### src/rtl/counter2_pkg.sv
// Shared encodings and default sizing for the input conditioner.
package counter2_pkg;

  typedef enum logic [1:0] {
    S_LOW       = 2'd0,
    S_LOW_PEND  = 2'd1,
    S_HIGH      = 2'd2,
    S_HIGH_PEND = 2'd3
  } cond_state_e;

  localparam int DEF_SYNC_STAGES     = 2;
  localparam int DEF_DEBOUNCE_CYCLES = 16;
  localparam int DEF_EDGE_CNT_W      = 16;

endpackage

### src/rtl/input_conditioner_sync_ff.sv
// Multi-flop synchronizer chain bringing an asynchronous pin into the clk domain.
module sync_ff #(
  parameter int STAGES = 2
) (
  input  logic clk,
  input  logic reset,
  input  logic d,
  output logic q
);

  logic [STAGES-1:0] chain_q;
  logic [STAGES-1:0] chain_d;

  always_comb begin
    chain_d = {chain_q[STAGES-2:0], d};
  end

  always_ff @(posedge clk) begin
    if (reset) begin
      chain_q <= '0;
    end else begin
      chain_q <= chain_d;
    end
  end

  assign q = chain_q[STAGES-1];

endmodule

### src/rtl/input_conditioner.sv
// Synchronizes and debounces a raw pin, emitting a clean level, edge pulses,
// a wrapping rising-edge count and a sticky glitch flag.
module input_conditioner
  import counter2_pkg::*;
#(
  parameter int SYNC_STAGES     = DEF_SYNC_STAGES,
  parameter int DEBOUNCE_CYCLES = DEF_DEBOUNCE_CYCLES,
  parameter int EDGE_CNT_W      = DEF_EDGE_CNT_W
) (
  input  logic                  clk,
  input  logic                  reset,
  input  logic                  raw_in,
  input  logic                  clr_flags,
  output logic                  level_out,
  output logic                  rise_pulse,
  output logic                  fall_pulse,
  output logic [EDGE_CNT_W-1:0] edge_count,
  output logic                  glitch_flag
);

  localparam int QW = $clog2(DEBOUNCE_CYCLES + 1);
  localparam logic [QW-1:0]         Q_ONE   = QW'(1);
  localparam logic [QW-1:0]         Q_LAST  = QW'(DEBOUNCE_CYCLES - 1);
  localparam logic [EDGE_CNT_W-1:0] CNT_ONE = EDGE_CNT_W'(1);

  logic sync_q;

  sync_ff #(
    .STAGES (SYNC_STAGES)
  ) u_sync (
    .clk   (clk),
    .reset (reset),
    .d     (raw_in),
    .q     (sync_q)
  );

  cond_state_e           state_q, state_d;
  logic [QW-1:0]         qcnt_q, qcnt_d;
  logic                  level_q, level_d;
  logic                  rise_q, rise_d;
  logic                  fall_q, fall_d;
  logic [EDGE_CNT_W-1:0] cnt_q, cnt_d;
  logic                  glitch_q, glitch_d;
  logic                  reject;

  always_ff @(posedge clk) begin
    if (reset) begin
      state_q  <= S_LOW;
      qcnt_q   <= '0;
      level_q  <= 1'b0;
      rise_q   <= 1'b0;
      fall_q   <= 1'b0;
      cnt_q    <= '0;
      glitch_q <= 1'b0;
    end else begin
      state_q  <= state_d;
      qcnt_q   <= qcnt_d;
      level_q  <= level_d;
      rise_q   <= rise_d;
      fall_q   <= fall_d;
      cnt_q    <= cnt_d;
      glitch_q <= glitch_d;
    end
  end

  always_comb begin
    state_d = state_q;
    qcnt_d  = qcnt_q;
    level_d = level_q;
    rise_d  = 1'b0;
    fall_d  = 1'b0;
    cnt_d   = cnt_q;
    reject  = 1'b0;
    case (state_q)
      S_LOW: begin
        if (sync_q) begin
          state_d = S_LOW_PEND;
          qcnt_d  = Q_ONE;
        end else begin
          qcnt_d  = '0;
        end
      end
      S_LOW_PEND: begin
        if (!sync_q) begin
          state_d = S_LOW;
          qcnt_d  = '0;
          reject  = 1'b1;
        end else if (qcnt_q == Q_LAST) begin
          state_d = S_HIGH;
          qcnt_d  = '0;
          level_d = 1'b1;
          rise_d  = 1'b1;
          cnt_d   = cnt_q + CNT_ONE;
        end else begin
          qcnt_d  = qcnt_q + Q_ONE;
        end
      end
      S_HIGH: begin
        if (!sync_q) begin
          state_d = S_HIGH_PEND;
          qcnt_d  = Q_ONE;
        end else begin
          qcnt_d  = '0;
        end
      end
      S_HIGH_PEND: begin
        if (sync_q) begin
          state_d = S_HIGH;
          qcnt_d  = '0;
          reject  = 1'b1;
        end else if (qcnt_q == Q_LAST) begin
          state_d = S_LOW;
          qcnt_d  = '0;
          level_d = 1'b0;
          fall_d  = 1'b1;
        end else begin
          qcnt_d  = qcnt_q + Q_ONE;
        end
      end
      default: begin
        state_d = S_LOW;
        qcnt_d  = '0;
      end
    endcase
    // A rejection in the same cycle as a clear request keeps the flag set.
    glitch_d = reject | (glitch_q & ~clr_flags);
  end

  assign level_out   = level_q;
  assign rise_pulse  = rise_q;
  assign fall_pulse  = fall_q;
  assign edge_count  = cnt_q;
  assign glitch_flag = glitch_q;

endmodule
### config.mk
export PLATFORM = ihp-sg13g2
export DESIGN_NAME = input_conditioner
export DESIGN_NICKNAME = d
export VERILOG_FILES = /design/src/rtl/counter2_pkg.sv /design/src/rtl/input_conditioner_sync_ff.sv /design/src/rtl/input_conditioner.sv
export SDC_FILE = /design/constraint.sdc
export NUM_CORES = 1
export LEC_CHECK = 0
export ABC_AREA = 1
export BUFFER_PORTS_ARGS = -buffer_cell sg13g2_buf_2
export CORE_ASPECT_RATIO = 0.7
export CORE_MARGIN = 20
export CORE_UTILIZATION = 35
export DETAILED_ROUTE_END_ITERATION = 7
export HOLD_SLACK_MARGIN = 0.08
export PLACE_DENSITY = 0.6
export SLEW_MARGIN = 25
export SYNTH_ARGS = -nofsm -noshare
export SYNTH_HDL_FRONTEND = slang
export SYNTH_HIERARCHICAL = 1
export SYNTH_SLANG_ARGS = --single-unit
### constraint.sdc
create_clock -name clk -period 1.8 [get_ports clk]
set_clock_uncertainty 0.2 [all_clocks]
set_input_delay 0.27 -clock clk [delete_from_list [all_inputs] [get_ports clk]]
set_output_delay 0.27 -clock clk [all_outputs]
set_load 0.02 [all_outputs]
# After elaboration in Yosys (flattened, before gate mapping)
# Cells that the tools add are included.
[word_totals]
inputBits = 4
out_inout_bits = 20
ff_bits = 29
[op_classes]
mux = 22
n_addsub = 2
n_reduce_logical = 7
eq_ne = 12
n_bitwise = 6
[ops]
columns = ["cell", "n"]
rows = [
  ["5-bit one-hot mux with 4 select lines", 1],
  ["16-bit by 1-bit adder with 16-bit output, second input constant", 1],
  ["5-bit two-way mux", 3],
  ["2-bit two-way mux", 6],
  ["1-bit two-way mux", 9],
  ["2-bit inequality test, second input constant", 4],
  ["2-bit one-hot mux with 4 select lines", 1],
  ["3-bit OR reduction", 2],
  ["5-bit by 1-bit adder with 5-bit output, second input constant", 1],
  ["5-bit by 4-bit == test with 1-bit output, second input constant", 1],
  ["5-bit AND reduction", 1],
  ["2-bit == test, second input constant", 2],
  ["2-bit by 1-bit inequality test with 1-bit output, second input constant", 2],
  ["1-bit NOT", 4],
  ["1-bit one-hot mux with 2 select lines", 2],
  ["4-bit AND reduction", 1],
  ["3-bit by 2-bit inequality test with 1-bit output, second input constant", 1],
  ["3-bit inequality test, second input constant", 1],
  ["3-bit AND reduction", 1],
  ["2-bit by 1-bit == test with 1-bit output, second input constant", 1],
  ["2-bit zero test", 1],
  ["2-bit nonzero test", 1],
  ["1-bit AND", 1],
  ["1-bit bitwise OR", 1],
]

# Depth between registers and ports, before layout
# Gate-level depths: netlist (run 1).
[depth]
word_depth = 4
depth_mapped = 11
depth_no_buf = 10

# Hierarchy
# The synthesis (run 1) kept the hierarchy.
[modules_own_cells]
columns = ["module", "area_per_inst_um2", "n_inst", "seq_area_each_um2", "cells_per_inst"]
rows = [
  ["input_conditioner", 2288.0, 1, 1322.7, 141],
  ["sync_ff", 141.5, 1, 98.0, 7],
]

# Least setup slack after synthesis (run 1)
# Ideal clock, no wire load.
[synth_path]
path_kind = "reg2reg"
startpoint = "register cnt_q[1] (netlist: edge_count[1])"
endpoint = "register cnt_q[14] (netlist: edge_count[14])"
required_time_ps = 1482
n_path_buf = 0
setup_time_ps = 118
slack_ps = 355
t_arrival_ps = 1127
stages_incl_launch_ff = 10
cell_sequence = "dfrbpq_1 > nand2_1 > nor2_1 > nand3_1 > nor3_1 > nand3_1 > nor3_2 > nand3_1 > nand2_1 > nor2b_1"
[synth_between]
elab_chain_cells = 1
[synth_rtl]
columns = ["item", "line_no", "source"]
rows = [
  ["start: declaration", "input_conditioner.sv:42", "logic [EDGE_CNT_W-1:0] cnt_q, cnt_d;"],
  ["start signal: assignment", "input_conditioner.sv:61", "cnt_q <= cnt_d;"],
  ["16-bit by 1-bit adder with 16-bit output", "input_conditioner.sv:93", "cnt_d = cnt_q + CNT_ONE;"],
]
# Every way passes these cells.
# A chain may end at the register's enable or synchronous reset.

# Final worst setup path (run 1)
[layout_path]
startpoint = "register qcnt_q[0]"
endpoint = "register cnt_q[4] (netlist: edge_count[4])"
[layout_between]
elab_chain_cells = 2
[layout_rtl]
columns = ["item", "line_no", "source"]
rows = [
  ["start: declaration", "input_conditioner.sv:38", "logic [QW-1:0] qcnt_q, qcnt_d;"],
  ["start signal: assignment", "input_conditioner.sv:57", "qcnt_q <= qcnt_d;"],
  ["5-bit by 4-bit == test with 1-bit output", "input_conditioner.sv:88", "end else if (qcnt_q == Q_LAST) begin"],
  ["3-bit AND reduction (no line)", "--", ""],
]
# Every way passes these cells.

==> results of run 1 <==
worst max-delay path: cells and delay by family, from the launching register on:
| kind | cells | cell delay [ps] |
|---|---|---|
| DFF | 1 | 200 |
| and+or+nand+nor | 10 | 970 |
| buffers and inverters | 1 | 150 |
cells in the final DEF (no fill, tap or decap):
cell           netlist  routed
inv_2                3       3
nor3_1              14      14
tiehi                2      29
nor2_1              25      25
nor2b_1              5       5
xor2_1               2       2
buf_4                0       9
and4_1               1       1
and3_1               1       1
nor4_1               3       3
nand2b_1             3       3
xnor2_1              2       2
nor2_2               2       2
nand3_1              9       9
dlygate4sd3_1        0       5
o21ai_1              1       1
buf_1                2       3
inv_1               17      20
nand2_1             11      11
nand2_2              2       2
dfrbpq_1            29      29
a21oi_1              8       8
and2_1               1       1
nor3_2               3       3
buf_2                1      24
nor2b_2              1       1
area by class of cell:
cell class                      count  area (um^2)  area share
Sequential cell                    29         1420       0.463
Tie cell                           29          210      0.0686
Clock inverter                      3         16.3     0.00532
Multi-Input combinational cell     94          856       0.279
Clock buffer                        9          131      0.0426
Timing Repair Buffer               32          321       0.105
Inverter                           20          114      0.0372
state kept, by name, indices dropped and copies added (netlist names):
signal and cells:
edge_count 16, qcnt_q 5, state_q 2, u_sync/chain_q 2, fall_pulse 1, glitch_flag 1
level_out 1, rise_pulse 1
logic make-up after synthesis:
group	count (synthesis)
AO/OA/AOI/OAI	9
XOR/XNOR	4
buffers and inverters	23
flip-flops	29
other	2
AND/OR/NAND/NOR	81
routing by layer:
layer | global-route usage | up-vias | wire length [um]
Metal5 | 0 | - | 0
Metal4 | 0 | 0 | 52
Metal3 | 0.0639 | 15 | 1800
Metal2 | 0.107 | 446 | 2320
Metal1 | - | 605 | -
worst paths after layout:
check             slack (ps)       start  cells after the start       endpoint
hold / removal            90  state_q[0]                      1      qcnt_q[0]
setup / recovery         140   qcnt_q[0]                     11  edge_count[4]
setup reg to reg         140   qcnt_q[0]                     11  edge_count[4]
hold reg to reg           90  state_q[0]                      1      qcnt_q[0]
power by group through the flow:
stage               Sequential (mW)  Combinational, mW  Clock (mW)
CTS                           0.876             0.0269       0.361
finish                        0.876             0.0279       0.348
global route                  0.875             0.0317       0.389
global placement              0.886             0.0199           0
detailed placement            0.886             0.0206           0
floorplan                     0.886             0.0144           0
what timing repair did:
| item | CTS | global route |
|---|---|---|
| endpoints found under the setup margin | 0 | 2 |
| hold buffers | 5 | 0 |
| hold endpoints to repair | 5 | 0 |
| gates resized for setup | 0 | 1 |
| setup buffers | 0 | 0 |
cell usage after synthesis, drive strengths merged:
cell type and count:
nor3 17, nand3 9, xnor2 2, nand2b 3, and3 1, nor4 3, nand2 13, nor2 27
xor2 2, inv 20, a21oi 8, buf 3, nor2b 6, dfrbpq 29, tiehi 2, o21ai 1
and2 1, and4 1
per-stage QoR:
stage	util	cell area (um^2)	total power, mW
after floorplan	-	2630	0.900
after global placement	0.445	2840	0.905
after detailed placement	0.445	2840	0.906
after CTS	0.481	3070	1.26
after global routing	0.481	3070	1.30
final	0.481	3070	1.25
==> impl_metrics.tcl, run 1 <==
set metrics [dict create \
    p_comb_frac 0.022 \
    antenna_found_initial 0 \
    ys_ff_latch 29 \
    gp_congestion 0.502 \
    detail-route-antenna-nets 0 \
    synth.distinct_cells 24 \
    rows 17 \
    layout-drive-gt1-share 0.204 \
    port_buffers 23 \
    fillers 381 \
    ys.warnings.count 4 \
    die_y_um 110 \
    grt.overflow.total 0 \
    htree_num_levels 3 \
    startpoint_type "flip-flop" \
    post-route-period-util 0.925 \
    synthMuxAreaShare 0 \
    die_area_um2 15300 \
    rsz0062_at_grt "false" \
    layout_min_cycle_time_ps 1660 \
    yosys.area.top_type "dfrbpq_1" \
    hold_viol 0 \
    die_w_um 140 \
    endpoint_kind "flip-flop" \
    yosysSeqAreaShare 0.585 \
    finalNetCount 219 \
    cap_violations 0 \
    p_int_mw 1.07 \
    tapCellCount 0 \
    dp_hpwl_um 3240 \
    whs_ps 94.1 \
    io_pins 24 \
    cts.sinks 29 \
    core_region_area_um2 6380 \
    irDropWorstVdd_uv 5250 \
    path_class "reg -> reg" \
    first_pass_iters 4 \
    synth-compound-area-share 0.0336 \
    synth_top_cell_area_share 0.585 \
    drv_slew 0 \
    start_util 0.381 \
    status "completed" \
    critPathArrivalTime_ps 1550 \
    synthCells 148 \
    setup_viol 0 \
    tightest_slew_ps 207 \
    p_sw_frac 0.143 \
    final_cells 216 \
    cp_data_required_time_ps 1680 \
    pwr-share-clk 0.278 \
    switchingPower_mw 0.179 \
    cp_slowest_cell "dfrbpq_1" \
    cts.path.max_buffers 2 \
    syn2layout_area_growth_pct 26.4 \
    vias 1066 \
    setup_tns_ps 0 \
    cts_tree "built" \
    drc 0 \
    drt_wl_total_um 4170 \
    crit_fanout 8 \
    via_per_inst 4.94 \
    numCtsBuffers 9 \
    clk-insertion-delay-late_ps 220 \
    netlist_area_um2 2430 \
    synthTopCellsByArea "dfrbpq_1 58%, nor2_1 7.5%, nor3_1 5.2%" \
    yosys.area_share.simple 0.295 \
    wl_per_cell_um 19.3 \
    synth_comb_area_leader "simple AND/OR/NAND/NOR gates" \
    crit_chain "nand2_2 -> nor2b_2 -> nand2_2 -> nor3_2 -> nand3_1 -> buf_2 -> nor2b_1 -> nand3_1 -> nor2b_1 -> nor2_1 -> nor3_1" \
    track_usage 0.0413 \
    drv_fanout 0 \
    leakage_nw 218 \
    grt_pass1_vias 1108 \
    power_density_nw_per_um2 408 \
    clk_pin_slew_worst_paths_ps 40 \
    post-place-cells 199 \
    grt_first_pass_wirelength_um 6780 \
    pre_cts_ws_ps 130 \
    fmax_ghz 0.601 \
    synth-xor-area-share 0.0239 \
    p_seq_frac 0.700 \
    setup_slack_ps 136 \
    cts-root-buf "buf_4" \
    slew_headroom 0.917 \
    drt_iter0_drc 40 \
    synth.avg_cell_area_um2 16.4 \
    diodes 0 \
    max_stage_delay_ps 200 \
    grt_max_degree 9 \
    hold_class "reg -> reg" \
]
Power figures use the tool's default switching activity.
==> run 2: changes to the inputs <==
--- a/config.mk
+++ b/config.mk
@@ -7,12 +7,14 @@
 export LEC_CHECK = 0
 export ABC_AREA = 1
 export BUFFER_PORTS_ARGS = -buffer_cell sg13g2_buf_2
+export CAP_MARGIN = 20
 export CORE_ASPECT_RATIO = 0.7
 export CORE_MARGIN = 20
 export CORE_UTILIZATION = 35
 export DETAILED_ROUTE_END_ITERATION = 7
 export HOLD_SLACK_MARGIN = 0.08
 export PLACE_DENSITY = 0.6
+export RECOVER_POWER = 100
 export SLEW_MARGIN = 25
 export SYNTH_ARGS = -nofsm -noshare
 export SYNTH_HDL_FRONTEND = slang
==> constraint.sdc (replaced) <==
create_clock -name clk -period 1.98 [get_ports clk]
set_clock_uncertainty 0.2 [all_clocks]
set_input_delay 0.297 -clock clk [delete_from_list [all_inputs] [get_ports clk]]
set_output_delay 0.297 -clock clk [all_outputs]
set_load 0.02 [all_outputs]
==> impl_metrics.tcl, run 2 (synthesis results as in run 1) <==
set metrics [dict create \
    diodes 0 \
    detail-route-antenna-nets 0 \
    grt_max_degree 9 \
    post-route-period-util 0.873 \
    pwr-share-clk 0.271 \
    drc 0 \
    die_w_um 140 \
    largest_register_ffs 16 \
    grt.overflow.total 0 \
    hold_class "in -> reg" \
    rows 17 \
    setup_viol 0 \
    startpoint_type "flip-flop" \
    rsz0062_at_grt "false" \
    path_class "reg -> reg" \
    grt_pass1_vias 1085 \
    gp_congestion 0.502 \
    clk_pin_slew_worst_paths_ps 40 \
    grt_first_pass_wirelength_um 6290 \
    timing.rr.start "qcnt_q[0]" \
    drv_slew 0 \
    drt_wl_total_um 3810 \
    r2r_cells 11 \
    tightest_slew_ps 188 \
    p_int_mw 0.974 \
    layout-drive-gt1-share 0.0833 \
    min_path_cells 3 \
    first_pass_iters 4 \
    endpoint_kind "flip-flop" \
    layout_min_cycle_time_ps 1730 \
    via_per_inst 4.83 \
    cts.sinks 29 \
    route.metal3.wl_um 1660 \
    setup_tns_ps 0 \
    clk-insertion-delay-late_ps 210 \
    power_density_nw_per_um2 374 \
    critPathArrivalTime_ps 1630 \
    irDropWorstVdd_uv 2980 \
    core_region_area_um2 6380 \
    wl_metal2_um 2090 \
    numCtsBuffers 9 \
    port_buffers 23 \
    slew_headroom 0.925 \
    final_cell_area_um2 3000 \
    p_seq_frac 0.708 \
    io_pins 24 \
    r2r-end "edge_count[14]" \
    htree_num_levels 3 \
    die_y_um 110 \
    syn2layout_area_growth_pct 23.7 \
    die_area_um2 15300 \
    fmax_ghz 0.579 \
    worstHoldStart "clr_flags" \
    crit_fanout 7 \
    rrSetupSlack_ps 250 \
    cp_data_required_time_ps 1880 \
    cap_violations 0 \
    switchingPower_mw 0.150 \
    leakage_nw 219 \
    wl_per_cell_um 17.7 \
    vias 1043 \
    track_usage 0.0374 \
    cts-root-buf "buf_4" \
    route.metal4.wl_um 56 \
    dp_hpwl_um 3100 \
    start_util 0.381 \
    tapCellCount 0 \
    p_sw_frac 0.133 \
    drv_fanout 0 \
    finalNetCount 219 \
    drt_iter0_drc 49 \
    status "completed" \
    cts_tree "built" \
    cts.path.max_buffers 2 \
    min_to "glitch_flag" \
    antenna_found_initial 0 \
    p_comb_frac 0.021 \
    mostFrequentLayoutCells "29 x dfrbpq_1, 29 x tiehi, 26 x buf_1" \
    placed_area_um2 2850 \
    hold_viol 0 \
]
[run 2: changes by cell type in the layout (fill, tap and decap cells not counted), moves of 2 or more]
cell	previous run	this run
buf_2	24	2
nand2_2	2	0
buf_1	3	26
nand2_1	11	13
[run 2: layout make-up]
cell class	instances	area (um^2)
Clock buffer	9	131
Clock inverter	3	16.3
Fill cell	398	3380
Inverter	20	112
Multi-Input combinational cell	94	842
Sequential cell	29	1420
Tie cell	29	210
Timing Repair Buffer	32	272
[run 2: worst max path at each step]
stage                             start        endpoint  cells past startpoint
after global placement        qcnt_q[0]  edge_count[14]                     11
after floorplan           edge_count[1]  edge_count[14]                      9
after global routing          qcnt_q[0]  edge_count[15]                     11
after CTS                     qcnt_q[0]  edge_count[14]                     11
final                         qcnt_q[0]  edge_count[14]                     11
after detailed placement      qcnt_q[0]  edge_count[14]                     11
[run 2: critical path, cell delays in order, from the launching register on]
cell      delay [ps]
dfrbpq_1         200
nand2_1           90
nor2b_2           80
nand2_1          110
nor3_2           160
nand3_1          130
buf_1            150
buf_1            120
nor3_2           180
nand3_1          110
nand2_1           60
nor2b_1           30
[run 2: stage by stage]
stage / setup slack (ps) / util / std cells / hold slack (ps) / total power, mW
floorplan: 535 / - / 175 / 39.8 / 0.818
global placement: 362 / 0.446 / 200 / 43.5 / 0.824
detailed placement: 293 / 0.446 / 200 / 45.9 / 0.824
CTS: 283 / 0.479 / 216 / 84.7 / 1.14
global route: 75.5 / 0.471 / 216 / 91.3 / 1.16
finish: 252 / 0.471 / 216 / 86.5 / 1.12
[run 2: timing repair]
action / in CTS / in global routing
hold buffers: 4 / 0
gates resized for setup: 0 / 0
endpoints found under the hold margin: 2 / 0
setup buffers: 0 / 0
[run 2: layer usage]
layer / up-vias / share of wire / track usage
Metal5: - / 0 / 0
Metal4: 0 / 0.015 / 0
Metal2: 428 / 0.55 / 0.0902
Metal3: 13 / 0.44 / 0.0625
Metal1: 602 / - / -
[run 2: power groups by stage]
| stage | Sequential (mW) | Clock (mW) | Combinational [mW] |
|---|---|---|---|
| final | 0.797 | 0.304 | 0.0234 |
| after global routing | 0.796 | 0.343 | 0.0267 |
| after CTS | 0.796 | 0.316 | 0.0231 |
| after detailed placement | 0.805 | 0 | 0.0188 |
| after global placement | 0.805 | 0 | 0.0185 |
| after floorplan | 0.805 | 0 | 0.0131 |
==> run 3: changes to the inputs <==
--- a/config.mk
+++ b/config.mk
@@ -6,14 +6,14 @@
 export NUM_CORES = 1
 export LEC_CHECK = 0
 export ABC_AREA = 1
-export BUFFER_PORTS_ARGS = -buffer_cell sg13g2_buf_2
-export CAP_MARGIN = 20
 export CORE_ASPECT_RATIO = 0.7
 export CORE_MARGIN = 20
 export CORE_UTILIZATION = 35
 export DETAILED_ROUTE_END_ITERATION = 7
+export DONT_BUFFER_PORTS = 1
+export GPL_TIMING_DRIVEN = 0
 export HOLD_SLACK_MARGIN = 0.08
-export PLACE_DENSITY = 0.6
+export PLACE_DENSITY = 0.56
 export RECOVER_POWER = 100
 export SLEW_MARGIN = 25
 export SYNTH_ARGS = -nofsm -noshare
==> impl_metrics.tcl, run 3 (synthesis results as in run 1) <==
set metrics [dict create \
    worstSetupEndpoint "edge_count[14]" \
    crit_chain "nand2_2 -> nor2b_2 -> nand2_2 -> nor3_2 -> nand3_1 -> buf_2 -> buf_1 -> nor3_2 -> nand3_1 -> nand2_1 -> nor2b_1" \
    cts.path.max_buffers 2 \
    critPathArrivalTime_ps 1710 \
    cp.depth 11 \
    layout_min_cycle_time_ps 1810 \
    io_pins 24 \
    clk-insertion-delay-late_ps 220 \
    irDropWorstVdd_uv 2370 \
    vias 999 \
    largest_register_ffs 16 \
    timing.rr.start "qcnt_q[0]" \
    drt_wl_total_um 4200 \
    die_w_um 140 \
    path_class "reg -> reg" \
    r2r_cells 11 \
    clk_pin_slew_worst_paths_ps 40 \
    hold_viol 0 \
    finalNetCount 197 \
    power_density_nw_per_um2 397 \
    via_per_inst 5.15 \
    rrSetupSlack_ps 170 \
    detail-route-antenna-nets 0 \
    drv_fanout 0 \
    leakage_nw 225 \
    rsz0062_at_grt "false" \
    final_cells 194 \
    drt_iter0_drc 32 \
    htree_num_levels 3 \
    antenna_found_initial 0 \
    numCtsBuffers 9 \
    hold_class "reg -> reg" \
    cts-root-buf "buf_4" \
    dp_hpwl_um 3270 \
    gp_congestion 0.490 \
    cts.sinks 29 \
    critPathLaunch "qcnt_q[0]" \
    slew_headroom 0.896 \
    grt_max_degree 9 \
    endpoint_kind "flip-flop" \
    drv_slew 0 \
    cts_setup_buffers 0 \
    max_stage_delay_ps 210 \
    core_region_area_um2 6380 \
    syn2layout_area_growth_pct 17.5 \
    cts_tree "built" \
    totalPowerFinal_mw 1.13 \
    post-place-cells 178 \
    cp_data_required_time_ps 1880 \
    grt.overflow.total 0 \
    fmax_ghz 0.553 \
    die_area_um2 15300 \
    layout-drive-gt1-share 0.0979 \
    pre_cts_ws_ps 165 \
    tapCellCount 0 \
    rows 17 \
    cp_slowest_cell "dfrbpq_1" \
    setup_viol 0 \
    wl_per_cell_um 21.6 \
    diodes 0 \
    post-route-period-util 0.914 \
    port_buffers 0 \
    status "completed" \
    worst-path-buf-inv 2 \
    crit_fanout 8 \
    setup_tns_ps 0 \
    die_y_um 110 \
    start_util 0.381 \
    track_usage 0.0423 \
    fillers 408 \
    grt_first_pass_wirelength_um 6900 \
    cap_violations 0 \
    startpoint_type "flip-flop" \
    grt_pass1_vias 1096 \
    setup_slack_ps 171 \
    first_pass_iters 4 \
    tightest_slew_ps 260 \
    mostFrequentLayoutCells "29 x dfrbpq_1, 29 x tiehi, 26 x nor2_1" \
    drc 0 \
    crit_family "simple AND/OR/NAND/NOR gates" \
    r2r-end "edge_count[14]" \
]
run 3: layout make-up:
cell class | instances | area [um^2] | share of cell area
multi-input cells | 94 | 853 | 0.299
plain buffers | 3 | 23.6 | 0.00826
tie cells | 29 | 210 | 0.0737
inverters | 20 | 112 | 0.0394
clock inverters | 3 | 16.3 | 0.00572
repair buffers | 7 | 87.1 | 0.0305
clock buffers | 9 | 131 | 0.0458
flip-flops and latches | 29 | 1420 | 0.498
run 3: worst min path at each step:
stage                   endpoint         startpoint  cells after the start
2_1_floorplan  u_sync/chain_q[1]  u_sync/chain_q[0]                      2
3_3_place_gp   u_sync/chain_q[1]  u_sync/chain_q[0]                      2
3_5_place_dp   u_sync/chain_q[1]  u_sync/chain_q[0]                      2
4_1_cts                qcnt_q[0]         state_q[0]                      1
5_1_grt                qcnt_q[0]         state_q[0]                      1
6_report               qcnt_q[0]         state_q[0]                      1
run 3: what timing repair did:
| action | CTS | global route |
|---|---|---|
| hold endpoints to repair | 5 | 0 |
| gates resized for setup | 0 | 0 |
| hold buffers | 4 | 0 |
run 3: power breakdown:
part	internal (mW)	switching, mW	total [mW]
clock	0.170	0.143	0.313
combinational	0.00789	0.0145	0.0224
sequential	0.795	0.00144	0.797
run 3: per-layer routing:
metal	vias up	routed length [um]	track usage
Metal1	558	-	-
Metal2	437	2220	0.101
Metal3	4	1940	0.0719
Metal4	0	44	0
Metal5	-	0	0
run 3: worst register-to-register path, stage delays in order (launching register included):
cell and delay [ps]:
dfrbpq_1 210, nand2_2 80, nor2b_2 80, nand2_2 80, nor3_2 160, nand3_1 170
buf_2 130, buf_1 170, nor3_2 200, nand3_1 110, nand2_1 60, nor2b_1 40
run 3: metrics by stage:
stage | hold WS (ps) | cell area, um^2 | utilization
2_1_floorplan | 39.8 | 2630 | -
3_3_place_gp | 46.1 | 2630 | 0.411
3_5_place_dp | 46.6 | 2650 | 0.415
4_1_cts | 89.2 | 2860 | 0.448
5_1_grt | 113 | 2850 | 0.447
6_report | 83.4 | 2850 | 0.447
